## config.mk

```make
export PLATFORM = asap7
export DESIGN_NAME = cpu_sequencer
export DESIGN_NICKNAME = d
export VERILOG_FILES = /design/src/rtl/veririsc_pkg.sv /design/src/rtl/phase_counter.sv /design/src/rtl/cpu_sequencer.sv
export SDC_FILE = /design/constraint.sdc
export NUM_CORES = 1
export LEC_CHECK = 0
export ABC_AREA = 1
export CORE_MARGIN = 1
export CORE_UTILIZATION = 57
export CORNER = BC
export CTS_CLUSTER_SIZE = 10
export DETAILED_ROUTE_END_ITERATION = 7
export DONT_BUFFER_PORTS = 1
export PLACE_DENSITY_LB_ADDON = 0.25
export SYNTH_ARGS = -nofsm -noshare
export SYNTH_HDL_FRONTEND = slang
export SYNTH_SLANG_ARGS = --single-unit
```

## constraint.sdc

```tcl
# times in ps, capacitances in fF
create_clock -name clk -period 220 [get_ports clk]
set_clock_uncertainty 10 [all_clocks]
set_input_delay 0 -clock clk [delete_from_list [all_inputs] [get_ports clk]]
set_output_delay 0 -clock clk [all_outputs]
set_load 0.5 [all_outputs]
```

## src/rtl/veririsc_pkg.sv

```systemverilog
// Shared VeriRISC definitions: sequencer state encoding, phase markers, opcodes.
package veririsc_pkg;

    typedef enum logic [1:0] {
        ST_IDLE   = 2'd0,
        ST_RUN    = 2'd1,
        ST_STEP   = 2'd2,
        ST_HALTED = 2'd3
    } seq_state_t;

    // Phase in which the controller presents the HLT decode.
    localparam int PH_HLT  = 4;
    // Last phase of an instruction; the edge leaving it is the instruction boundary.
    localparam int PH_LAST = 7;

    localparam logic [2:0] OP_HLT = 3'd0;
    localparam logic [2:0] OP_SKZ = 3'd1;
    localparam logic [2:0] OP_ADD = 3'd2;
    localparam logic [2:0] OP_AND = 3'd3;
    localparam logic [2:0] OP_XOR = 3'd4;
    localparam logic [2:0] OP_LDA = 3'd5;
    localparam logic [2:0] OP_STO = 3'd6;
    localparam logic [2:0] OP_JMP = 3'd7;

endpackage

```

## src/rtl/phase_counter.sv

```systemverilog
// Instruction phase counter: wraps through 0..2**WIDTH-1 while enabled, holds otherwise.
module phase_counter #(
    parameter int WIDTH = 3
) (
    input  logic             clk,
    input  logic             rst,
    input  logic             en,
    output logic [WIDTH-1:0] phase
);

    // Advance on enabled edges; natural overflow provides the wrap to 0.
    always_ff @(posedge clk or posedge rst) begin
        if (rst)
            phase <= '0;
        else if (en)
            phase <= phase + WIDTH'(1);
    end

endmodule

```

## src/rtl/cpu_sequencer.sv

```systemverilog
// Run-control sequencer for the VeriRISC core: phase generation, datapath enable,
// run/step/halt debug control, PC breakpoint and retired-instruction counter.
//
//   state  | meaning
//   IDLE   | out of reset, core not started
//   RUN    | free-running, stops on debug halt, breakpoint or HLT
//   STEP   | runs to the next instruction boundary (or HLT), then halts
//   HALTED | stopped; phase held so execution resumes where it left off
module cpu_sequencer
    import veririsc_pkg::*;
#(
    parameter int PHASE_WIDTH = 3,
    parameter int ADDR_WIDTH  = 5,
    parameter int CNT_WIDTH   = 16
) (
    input  logic                   clk,
    input  logic                   rst,
    input  logic                   run_cmd,
    input  logic                   step_cmd,
    input  logic                   halt_cmd,
    input  logic                   halt,
    input  logic [ADDR_WIDTH-1:0]  pc_addr,
    input  logic                   bp_en,
    input  logic [ADDR_WIDTH-1:0]  bp_addr,
    output logic [PHASE_WIDTH-1:0] phase,
    output logic                   cpu_en,
    output logic [1:0]             state,
    output logic                   bp_hit,
    output logic [CNT_WIDTH-1:0]   instr_count
);

    seq_state_t cur_state, nxt_state;
    logic       pending, pending_nxt;
    logic       bp_hit_nxt;
    logic       boundary, hlt_take, bp_match, advance;

    assign cpu_en   = (cur_state == ST_RUN) || (cur_state == ST_STEP);
    assign boundary = cpu_en && (phase == PHASE_WIDTH'(PH_LAST));
    assign hlt_take = cpu_en && halt && (phase == PHASE_WIDTH'(PH_HLT));
    assign bp_match = bp_en && (pc_addr == bp_addr);
    // An HLT freezes the phase at 4; a boundary halt still wraps 7 -> 0.
    assign advance  = cpu_en && !hlt_take;
    assign state    = cur_state;

    phase_counter #(.WIDTH(PHASE_WIDTH)) u_phase (
        .clk   (clk),
        .rst   (rst),
        .en    (advance),
        .phase (phase)
    );

    // Next-state, pending-halt and breakpoint-flag decode.
    always_comb begin
        nxt_state   = cur_state;
        pending_nxt = pending;
        bp_hit_nxt  = bp_hit;
        case (cur_state)
            ST_IDLE: begin
                if (run_cmd)       nxt_state = ST_RUN;
                else if (step_cmd) nxt_state = ST_STEP;
            end
            ST_RUN: begin
                if (hlt_take) begin
                    nxt_state = ST_HALTED;
                end else if (boundary && (pending || halt_cmd || bp_match)) begin
                    nxt_state = ST_HALTED;
                    if (bp_match) bp_hit_nxt = 1'b1;
                end else if (halt_cmd) begin
                    pending_nxt = 1'b1;
                end
            end
            ST_STEP: begin
                if (hlt_take || boundary) nxt_state = ST_HALTED;
                else if (run_cmd)         nxt_state = ST_RUN;
            end
            ST_HALTED: begin
                if (run_cmd)       nxt_state = ST_RUN;
                else if (step_cmd) nxt_state = ST_STEP;
                if (run_cmd || step_cmd) bp_hit_nxt = 1'b0;
            end
            default: nxt_state = ST_IDLE;
        endcase
        if (nxt_state == ST_HALTED && cur_state != ST_HALTED)
            pending_nxt = 1'b0;
    end

    // Control state registers.
    always_ff @(posedge clk or posedge rst) begin
        if (rst) begin
            cur_state <= ST_IDLE;
            pending   <= 1'b0;
            bp_hit    <= 1'b0;
        end else begin
            cur_state <= nxt_state;
            pending   <= pending_nxt;
            bp_hit    <= bp_hit_nxt;
        end
    end

    // Retired-instruction counter, saturating at all-ones.
    always_ff @(posedge clk or posedge rst) begin
        if (rst)
            instr_count <= '0;
        else if ((boundary || hlt_take) && (instr_count != '1))
            instr_count <= instr_count + CNT_WIDTH'(1);
    end

endmodule

```

==> impl_metrics.sql, run 1 <==
INSERT INTO impl_metrics (metric_group, metric, value, unit) VALUES
('global_route', 'gr-usage-m3', '17.88', '%'),
('sta', 'period_share', '97.70', '%'),
('die', 'floorplan.io_pins', '40', ''),
('detailed_routing', 'drt_pre_antenna_iters', '2', ''),
('power', 'share_clk_of_total_power', '10.8', '%'),
('finish', 'share_of_final_layout_standard_cells_stronger_than_drive_strength_1', '33.64', '%'),
('sta', 'worst_slew_margin_rel', '76.49', '%'),
('sta', 'maxClockFrequency', '4652', 'MHz'),
('setup_path', 'setup.worst_path.start_class', 'flop', ''),
('run', 'cap_violations', '0', ''),
('setup_path', 'cp-end-kind', 'flop', ''),
('global_route', 'first_global_vias', '1556', ''),
('synth', 'synth-seq-cells', '23', ''),
('detailed_routing', 'route.antenna.remaining_nets', '0', ''),
('detailed_routing', 'drt_iter0_drc', '20', ''),
('placed_design', 'place_hpwl', '335', 'µm'),
('die', 'placement_rows', '23', ''),
('power', 'sw_frac_of_total', '45.11', '%'),
('clock_tree', 'cts_made_buffers', '3', ''),
('clock_tree', 'ctsRootBufferMaster', 'BUFx2', ''),
('synth', 'synth_seq_area_share', '36.62', '%'),
('sta', 'grt_setup_unrepaired', 'yes', ''),
('sta', 'final-setup-viol-count', '0', ''),
('die', 'starting_density', '59.66', '%'),
('global_route', 'grt_overflow_total', '0', ''),
('setup_path', 'regToRegEndpoint', 'pending', ''),
('sta', 'timing.final.max_slew_violations', '0', ''),
('setup_path', 'cp.arrival', '231', 'ps'),
('setup_path', 'critPathMaxFanout', '4', ''),
('setup_path', 'worstPathCellList', 'BUFx3 > INVx1 > NOR2x1 > NOR2x1 > OA21x2 > BUFx2 > AO21x1 > AO21x1 > AOI21x1 > BUFx2', ''),
('die', 'core_area', '39.91', 'µm²'),
('setup_path', 'regToRegSetupSlack', '5', 'ps'),
('die', 'fp.dieArea', '71.62', 'µm²'),
('synth', 'yosysWarnings', '1', ''),
('detailed_routing', 'detailed_route_vias_per_instance', '5.798', ''),
('synth', 'synth_cell_types', '27', ''),
('clock_tree', 'cts_tree', 'built', ''),
('detailed_routing', 'routed_wl', '414', 'µm'),
('die', 'height_of_the_die', '8.463', 'µm'),
('sta', 'period_minus_slack', '214.9', 'ps'),
('finish', 'final_instance_count_without_filler_cells', '263', ''),
('setup_path', 'rr_startpoint', 'state[1]', ''),
('global_route', 'grt_start_max_net_pins', '24', ''),
('detailed_routing', 'drcViolationCount', '0', ''),
('outcome', 'outcome', 'complete, no violations', ''),
('synth', 'top_cells_by_area_in_the_synthesized_netlist', 'DFFASRHQNx1 37%, OAI21x1 14%, XOR2x2 11%', ''),
('sta', 'finalHoldViolCount', '0', ''),
('global_route', 'busiest_grt_layer', 'M3', ''),
('synth', 'synth_cells', '166', ''),
('finish', 'antenna_cells', '0', ''),
('die', 'dieWidth', '8.463', 'µm'),
('power', 'power_density_over_the_cells', '23780', 'nW/µm²'),
('sta', 'setup_total_negative_slack', '0', 'ps'),
('finish', 'design.final.nets', '235', ''),
('synth', 'postSynth.topFlopCell', 'DFFASRHQNx1', ''),
('power', 'power.leakage', '15.08', 'nW'),
('setup_path', 'crit_start', 'state[1]', ''),
('clock_tree', 'reg_clk_slew_reported_paths', '28', 'ps'),
('global_route', 'globalRouteTotalUtil', '8.033', '%'),
('power', 'seq_power_share', '30.6', '%'),
('power', 'cellInternalPower', '0.3675', 'mW'),
('setup_path', 'r2r_cells', '10', ''),
('placed_design', 'place.detailed.instances', '241', ''),
('sta', 'worst-slew-pin-transition', '75.22', 'ps'),
('placed_design', 'gp_routability_congestion', '0.5332', ''),
('finish', 'finalCoreUtilization', '70.55', '%'),
('clock_tree', 'cts.sinks', '23', ''),
('min_path', 'hold_path.class', 'in2async', ''),
('clock_tree', 'htree_num_levels', '1', ''),
('power', 'comb_power_share', '58.6', '%'),
('global_route', 'grt_pass1_wl', '717', 'µm');
metal layers:
| layer | wire length [µm] | up-vias |
|---|---|---|
| M7 | 0 | - |
| M6 | 0 | 0 |
| M5 | 18 | 0 |
| M4 | 35 | 22 |
| M3 | 223 | 75 |
| M2 | 137 | 834 |
| M1 | - | 594 |
worst max path at each step:
stage | endpoint | slack, ps
6_report | pending | 5
5_1_grt | instr_count[10] | -0.8
4_1_cts | instr_count[10] | 2
3_5_place_dp | instr_count[3] | 5
3_3_place_gp | instr_count[3] | 9
2_1_floorplan | instr_count[10] | -13
worst max-delay path: cells and delay by family, from the launching register on:
| kind | cells | cell delay, ps |
|---|---|---|
| buffers and inverters | 4 | 56 |
| AOI/OAI and AO/OA | 4 | 59 |
| DFF | 1 | 48 |
| and+or+nand+nor | 2 | 32 |
placed cells by master (no fill, tap or decap), types with 2 or more instances in the layout:
cell / count
AOI21x1: 6
AND2x2: 4
XOR2x2: 17
INVx1: 28
AND3x1: 4
TIEHIx1: 23
NAND3x2: 2
DFFASRHQNx1: 23
INVx2: 2
NOR3x2: 2
INVx4: 2
OA21x2: 3
XNOR2x2: 6
BUFx3: 10
AO21x1: 6
OAI21x1: 28
BUFx2: 21
NAND2x1: 8
NOR2x1: 15
registers in the layout (all words and copies together) (netlist names):
register / count
pending: 1
instr_count: 16
state: 2
u_phase.phase: 3
bp_hit: 1
cell type report:
class	count	area (µm²)
Fill cell	202	11.75
Timing Repair Buffer	28	2.260
Tie cell	23	1.006
Clock buffer	4	0.2916
Inverter	32	1.516
Multi-Input combinational cell	107	13.02
Sequential cell	23	8.719
Tap cell	46	1.341
per-stage QoR:
step	worst slack, ps	hold WS [ps]	cell area (µm²)
5_1_grt	-0.8428	0.5348	28.15
4_1_cts	2.461	0.9315	27.99
2_1_floorplan	-12.75	2.755	24.77
3_5_place_dp	5.202	4.897	26.46
6_report	5.060	0.06890	28.15
3_3_place_gp	9.490	3.508	26.46
cell families (layout without fill, tap and decap cells):
kind of cell	count (synthesis)	after routing	synth area share (%)
other	1	23	0.1837
AND/OR/NAND/NOR	40	40	18.62
buffers and inverters	35	64	8.512
XOR/XNOR	23	23	15.49
flip-flops	23	23	36.62
AO/OA/AOI/OAI	44	44	20.58
power groups by stage:
stage,sequential [mW],clock [mW],combinational (mW)
5_1_grt,0.207,0.0771,0.411
2_1_floorplan,0.216,0,0.331
6_report,0.205,0.0721,0.392
3_5_place_dp,0.209,0,0.368
4_1_cts,0.204,0.0733,0.392
3_3_place_gp,0.208,0,0.363
what timing repair did:
action                                  CTS  global route
setup buffers                             0             1
resized for setup                         0             3
endpoints found under the setup margin    0            14
hold endpoints to repair                 30             0
hold buffers                             17             0
No activity file was read; power rests on OpenSTA's default activity.
==> inputs of run 2 (changes only) <==
Settings changed: SYNTH_HIERARCHICAL set to 1, SYNTH_MINIMUM_KEEP_SIZE set to 0.
==> run 2 against run 1 <==
Against the previous run:
- utilization up 4.6 points
- area after synthesis up 2.8%
- final cell count up 7.6%
- power up 13%
- non-clock buffer count up 15
- clock power down 3.5%
- maximum frequency down 1.1%
- count of clock-buffer cells in the layout unchanged
- worst hold slack better by 1.4 ps
- wire length up 3.6%
- design area up 7.4%
- synthesized cell count up 3.6%
- critical path type unchanged
- largest power group unchanged
==> impl_metrics.sql, run 2 <==
INSERT INTO impl_metrics (metric_group, metric, value, unit) VALUES
('sta', 'finalHoldViolCount', '0', ''),
('placed_design', 'gp_routability_congestion', '0.5274', ''),
('clock_tree', 'cts.sinks', '23', ''),
('setup_path', 'cp-end-kind', 'flop', ''),
('placed_design', 'place.detailed.instances', '254', ''),
('global_route', 'first_global_vias', '1606', ''),
('die', 'starting_density', '60.83', '%'),
('placed_design', 'place_hpwl', '338.8', 'µm'),
('min_path', 'holdPathStages', '4', ''),
('sta', 'grt_setup_unrepaired', 'yes', ''),
('clock_tree', 'cts_tree', 'built', ''),
('die', 'core_area', '40.24', 'µm²'),
('die', 'floorplan.io_pins', '40', ''),
('sta', 'worst_slew_margin_rel', '60.99', '%'),
('synth', 'average_cell_area_after_synthesis', '0.1423', 'µm²'),
('finish', 'final_instance_count_without_filler_cells', '283', ''),
('outcome', 'outcome', 'complete, no violations', ''),
('detailed_routing', 'total_number_of_vias', '1626', ''),
('synth', 'netlist.top_cell.by_area', 'DFFASRHQNx1', ''),
('synth', 'synth_cell_types', '31', ''),
('synth', 'synth_cells', '172', ''),
('synth', 'top_cells_by_area_in_the_synthesized_netlist', 'DFFASRHQNx1 36%, OAI21x1 7.6%, XOR2x2 7.2%', ''),
('finish', 'layout-area-overhead-vs-synth', '23.47', '%'),
('placed_design', 'io_buffer_count', '0', ''),
('setup_path', 'criticalPathCategory', 'reg2reg', ''),
('power', 'peakVddDrop', '6.207', 'mV'),
('sta', 'final-setup-viol-count', '0', ''),
('die', 'dieWidth', '8.553', 'µm'),
('setup_path', 'cp.arrival', '230', 'ps'),
('sta', 'period_minus_slack', '217.3', 'ps'),
('setup_path', 'critPathMaxFanout', '6', ''),
('placed_design', 'detailedPlace.worstSlack', '2.512', 'ps'),
('global_route', 'grt_start_max_net_pins', '21', ''),
('min_path', 'hold_path.class', 'in2reg', ''),
('die', 'placement_rows', '23', ''),
('die', 'height_of_the_die', '8.553', 'µm'),
('clock_tree', 'reg_clk_slew_reported_paths', '27', 'ps'),
('sta', 'period_share', '98.79', '%'),
('die', 'fp.dieArea', '73.15', 'µm²'),
('sta', 'post-route-worst-setup-slack', '2.671', 'ps'),
('detailed_routing', 'drcViolationCount', '0', ''),
('global_route', 'grt_pass1_wl', '706', 'µm'),
('detailed_routing', 'post_drt_wl_per_cell', '1.516', 'µm'),
('synth', 'synth.top_cells.by_count', '28 x INVx1, 23 x DFFASRHQNx1, 16 x OAI21x1', ''),
('finish', 'share_of_final_layout_standard_cells_stronger_than_drive_strength_1', '39.66', '%'),
('detailed_routing', 'drt_pre_antenna_iters', '2', ''),
('clock_tree', 'insertion_delay', '35', 'ps'),
('sta', 'timing.final.max_slew_violations', '0', ''),
('finish', 'largest_register_ffs', '16', ''),
('detailed_routing', 'detailed_route_vias_per_instance', '5.746', ''),
('synth', 'synth_top_area_share', '35.62', '%'),
('synth', 'yosys.cell_count.top_type', 'INVx1', ''),
('finish', 'largest_register', 'instr_count', ''),
('detailed_routing', 'route.antenna.remaining_nets', '0', ''),
('finish', 'most-common-layout-cells', '28 x INVx1, 24 x BUFx2, 23 x DFFASRHQNx1, 23 x TIEHIx1, 22 x BUFx3', ''),
('detailed_routing', 'routed_wl', '429', 'µm'),
('synth', 'yosysWarnings', '33', ''),
('detailed_routing', 'drt_iter0_drc', '13', ''),
('setup_path', 'worst-endpoint-required', '233', 'ps'),
('setup_path', 'r2r_cells', '9', ''),
('global_route', 'globalRouteTotalUtil', '7.364', '%'),
('synth', 'synth_seq_area_share', '35.62', '%'),
('synth', 'ys_async_sr_fraction', '100.0', '%'),
('setup_path', 'setup.worst_path.start_class', 'flop', ''),
('clock_tree', 'htree_num_levels', '1', ''),
('synth', 'synth-seq-cells', '23', ''),
('global_route', 'grt_overflow_total', '0', ''),
('synth', 'postSynth.topFlopCell', 'DFFASRHQNx1', ''),
('clock_tree', 'ctsRootBufferMaster', 'BUFx2', ''),
('sta', 'worst-slew-pin-transition', '124.8', 'ps'),
('clock_tree', 'cts_made_buffers', '3', ''),
('power', 'power_density_over_the_cells', '25010', 'nW/µm²'),
('finish', 'mostFrequentLayoutCell', 'INVx1', ''),
('finish', 'antenna_cells', '0', ''),
('finish', 'area.sequential', '8.719', 'µm²'),
('finish', 'multi_input_comb_area', '13.47', 'µm²'),
('finish', 'design.final.nets', '255', ''),
('sta', 'maxClockFrequency', '4601', 'MHz'),
('clock_tree', 'cts_buffer_depth', '2', ''),
('synth', 'synth_area', '24.48', 'µm²'),
('run', 'cap_violations', '0', ''),
('power', 'power.leakage', '16.46', 'nW'),
('finish', 'fill_cells', '187', '');
## run 2: changes by cell type in the layout (fill, tap and decap cells not counted), sizes merged
cell,previous run,this run
OA21,3,2
NAND3,2,4
OAI21,28,16
AOI21,6,11
AND4,1,0
XNOR2,6,7
OAI22,0,1
NAND2,8,14
NOR3,3,4
XOR2,17,13
BUF,32,47
INV,32,37
AOI211,0,1
AND3,5,6
## run 2: cell families after synthesis
kind of cell / synth area share (%)
XOR/XNOR: 13.22
AO/OA/AOI/OAI: 17.51
flip-flops: 35.62
AND/OR/NAND/NOR: 23.70
buffers and inverters: 9.589
other: 0.3574
## run 2: area by class of cell
class                      instances  area share (%)
clock buffer                       4          0.9648
inverter                          37           6.175
multi-input combinational        107           44.57
sequential                        23           28.85
tap                               46           4.438
tie                               23           3.329
timing repair buffer              43           11.67
## run 2: final timing paths
check / startpoint / end / slack (ps)
worst min-delay path: step_cmd / state[0] / 1
worst max-delay path: state[1] / instr_count[8] / 3
worst max register to register: state[1] / instr_count[8] / 3
max in group asynchronous: rst / instr_count[12] / 171
worst min register to register: u_phase/phase[2] / u_phase/phase[2] / 39
min in group asynchronous: rst / instr_count[15] / 7
## run 2: timing repair
item	in CTS	in global routing
resized for setup	1	0
pin swaps	0	4
endpoints found under the hold margin	31	0
hold buffers	22	0
setup buffers	1	4
setup endpoints to repair	5	14
gates cloned	0	0
## run 2: report_power, final
group / leakage [nW] / internal, mW / switching [mW]
sequential: 2.48 / 0.179 / 0.0445
combinational: 13.8 / 0.219 / 0.244
clock: 0.174 / 0.0244 / 0.0452
## run 2: worst max-delay path, cell delays in order (launching register included)
cell and delay, ps:
DFFASRHQNx1 61, INVx4 10, NAND2x2 12, NAND2x2 9, AND2x4 16, AO21x2 22, BUFx6f 16, NAND3x1 11
AOI21x1 9, XOR2x2 25
## run 2: metrics by stage
| step | utilization (%) | instance area (µm²) | power [mW] | hold slack [ps] | TNS [ps] |
|---|---|---|---|---|---|
| 2_1_floorplan | - | 25.53 | 0.5905 | -19.28 | -90.86 |
| 3_3_place_gp | 69.64 | 28.02 | 0.6488 | -18.05 | 0 |
| 3_5_place_dp | 69.64 | 28.02 | 0.6564 | -17.00 | 0 |
| 4_1_cts | 74.60 | 30.02 | 0.7567 | 4.609 | 0 |
| 5_1_grt | 75.11 | 30.22 | 0.7829 | 0.9811 | -9.835 |
| 6_report | 75.11 | 30.22 | 0.7560 | 1.452 | 0 |
## run 2: metal layers
layer	routed length [µm]	part of all wire, %	track usage (%)	up-vias
M6	0	0	0	0
M5	21	4.9	2.463	0
M3	217	51	15.74	89
M1	-	-	-	631
M7	0	0	0	-
M2	148	34	14.49	876
M4	41	9.6	3.068	30
==> inputs of run 3 (changes only) <==
Settings changed: SETUP_SLACK_MARGIN set to 30.0.
==> run 3 against run 2 <==
Against the previous run:
- count of clock-buffer cells in the layout unchanged
- sequential power is essentially flat
- flip-flop and latch count did not move
- largest cell class unchanged
- design area up 2.7%
- worst hold slack improved by 1.5 ps
==> impl_metrics.sql, run 3 (synthesized netlist as in run 2, its figures left out) <==
INSERT INTO impl_metrics (metric_group, metric, value, unit) VALUES
('clock_tree', 'cts_made_buffers', '3', ''),
('finish', 'multi_input_comb_area', '13.47', 'µm²'),
('global_route', 'globalRouteTotalUtil', '7.623', '%'),
('die', 'floorplan.io_pins', '40', ''),
('die', 'placement_rows', '23', ''),
('placed_design', 'detailedPlace.worstSlack', '2.316', 'ps'),
('finish', 'largest_register', 'instr_count', ''),
('clock_tree', 'cts.sinks', '23', ''),
('finish', 'share_of_final_layout_standard_cells_stronger_than_drive_strength_1', '41.63', '%'),
('global_route', 'first_global_vias', '1606', ''),
('sta', 'worst_slew_margin_rel', '60.02', '%'),
('outcome', 'outcome', 'complete, no violations', ''),
('setup_path', 'critPathMaxFanout', '6', ''),
('power', 'power_density_over_the_cells', '24900', 'nW/µm²'),
('setup_path', 'r2r_cells', '9', ''),
('die', 'starting_density', '60.83', '%'),
('finish', 'most-common-layout-cells', '28 x INVx1, 28 x BUFx3, 24 x BUFx2, 23 x DFFASRHQNx1, 23 x TIEHIx1', ''),
('setup_path', 'setup.worst_path.start_class', 'flop', ''),
('detailed_routing', 'drt_pre_antenna_iters', '2', ''),
('global_route', 'grt_pass1_wl', '741', 'µm'),
('sta', 'post-route-worst-setup-slack', '1.755', 'ps'),
('finish', 'layout-area-overhead-vs-synth', '26.80', '%'),
('setup_path', 'cp.arrival', '232', 'ps'),
('sta', 'maxClockFrequency', '4582', 'MHz'),
('sta', 'worst-slew-pin-transition', '127.9', 'ps'),
('sta', 'period_share', '99.20', '%'),
('die', 'height_of_the_die', '8.553', 'µm'),
('detailed_routing', 'total_number_of_vias', '1686', ''),
('sta', 'period_minus_slack', '218.2', 'ps'),
('clock_tree', 'insertion_delay', '36', 'ps'),
('placed_design', 'place_hpwl', '335.8', 'µm'),
('die', 'dieWidth', '8.553', 'µm'),
('sta', 'setup_total_negative_slack', '0', 'ps'),
('setup_path', 'worst-endpoint-required', '233', 'ps'),
('clock_tree', 'reg_clk_slew_reported_paths', '29', 'ps'),
('detailed_routing', 'route.antenna.remaining_nets', '0', ''),
('finish', 'fill_cells', '196', ''),
('placed_design', 'io_buffer_count', '0', ''),
('global_route', 'grt_overflow_total', '0', ''),
('sta', 'timing.final.max_slew_violations', '0', ''),
('run', 'cap_violations', '0', ''),
('die', 'core_area', '40.24', 'µm²'),
('finish', 'antenna_cells', '0', ''),
('finish', 'design.final.nets', '263', ''),
('detailed_routing', 'routed_wl', '452', 'µm'),
('power', 'peakVddDrop', '7.843', 'mV'),
('setup_path', 'cp-end-kind', 'flop', ''),
('die', 'fp.dieArea', '73.15', 'µm²'),
('min_path', 'hold_path.class', 'in2reg', ''),
('min_path', 'holdPathStages', '6', ''),
('sta', 'grt_setup_unrepaired', 'yes', ''),
('clock_tree', 'htree_num_levels', '1', ''),
('clock_tree', 'ctsRootBufferMaster', 'BUFx2', ''),
('clock_tree', 'cts_buffer_depth', '2', ''),
('detailed_routing', 'drcViolationCount', '0', ''),
('finish', 'area.sequential', '8.719', 'µm²'),
('detailed_routing', 'detailed_route_vias_per_instance', '5.794', ''),
('global_route', 'grt_start_max_net_pins', '21', ''),
('detailed_routing', 'post_drt_wl_per_cell', '1.553', 'µm'),
('power', 'power.leakage', '17.62', 'nW'),
('detailed_routing', 'drt_iter0_drc', '44', ''),
('sta', 'finalHoldViolCount', '0', ''),
('sta', 'final-setup-viol-count', '0', ''),
('placed_design', 'gp_routability_congestion', '0.5229', ''),
('setup_path', 'criticalPathCategory', 'reg2reg', ''),
('clock_tree', 'cts_tree', 'built', ''),
('finish', 'largest_register_ffs', '16', '');
run 3: repair_timing:
item,CTS,global route
resized for setup,1,4
endpoints found under the hold margin,30,0
setup buffers,6,7
hold buffers,20,0
pin swaps,2,9
endpoints found under the setup margin,20,21
run 3: routing by layer:
layer	up-vias	track usage, %	wire length, µm	part of all wire [%]
M1	647	-	-	-
M2	929	15.72	164	36
M3	84	15.95	228	50
M4	26	3.178	38	8.4
M5	0	2.176	21	4.6
M6	0	0	0	0
M7	-	0	0	0
run 3: critical path, stage by stage, from the launching register on:
cell         delay [ps]
DFFASRHQNx1          60
INVx3                11
NAND2x2              12
NAND2x2              10
AND2x4               16
AO21x2               22
BUFx6f               17
NAND3x1              11
AOI21x1               9
XOR2x2               25
run 3: stage by stage:
stage	power, mW	hold WS (ps)	cells	area [µm²]	util (%)
finish	0.7730	2.925	291	31.04	77.14
global route	0.7985	3.588	291	31.04	77.14
CTS	0.7528	4.041	284	30.31	75.33
detailed placement	0.6563	-17.01	254	28.02	69.64
global placement	0.6489	-18.03	254	28.02	69.64
floorplan	0.5907	-19.28	193	25.53	-
run 3: path summary, 6_finish.rpt:
check | from | endpoint | slack [ps]
min in group asynchronous | rst | instr_count[10] | 8
setup reg to reg | state[0] | instr_count[8] | 2
max in group asynchronous | rst | instr_count[1] | 170
setup / recovery | state[0] | instr_count[8] | 2
hold / removal | halt | u_phase/phase[1] | 3
hold reg to reg | u_phase/phase[2] | u_phase/phase[2] | 39
run 3: cell type report:
type / instances / share of cell area (%)
clock buffer: 4 / 0.9394
inverter: 37 / 6.012
multi-input combinational: 107 / 43.40
sequential: 23 / 28.09
tap: 46 / 4.321
tie: 23 / 3.241
timing repair buffer: 51 / 14.00
run 3: where the power goes:
| group | internal (mW) | total (mW) | switching (mW) |
|---|---|---|---|
| clock | 0.0244 | 0.0723 | 0.0479 |
| sequential | 0.179 | 0.224 | 0.0445 |
| combinational | 0.230 | 0.477 | 0.247 |
| total | 0.434 | 0.773 | 0.339 |
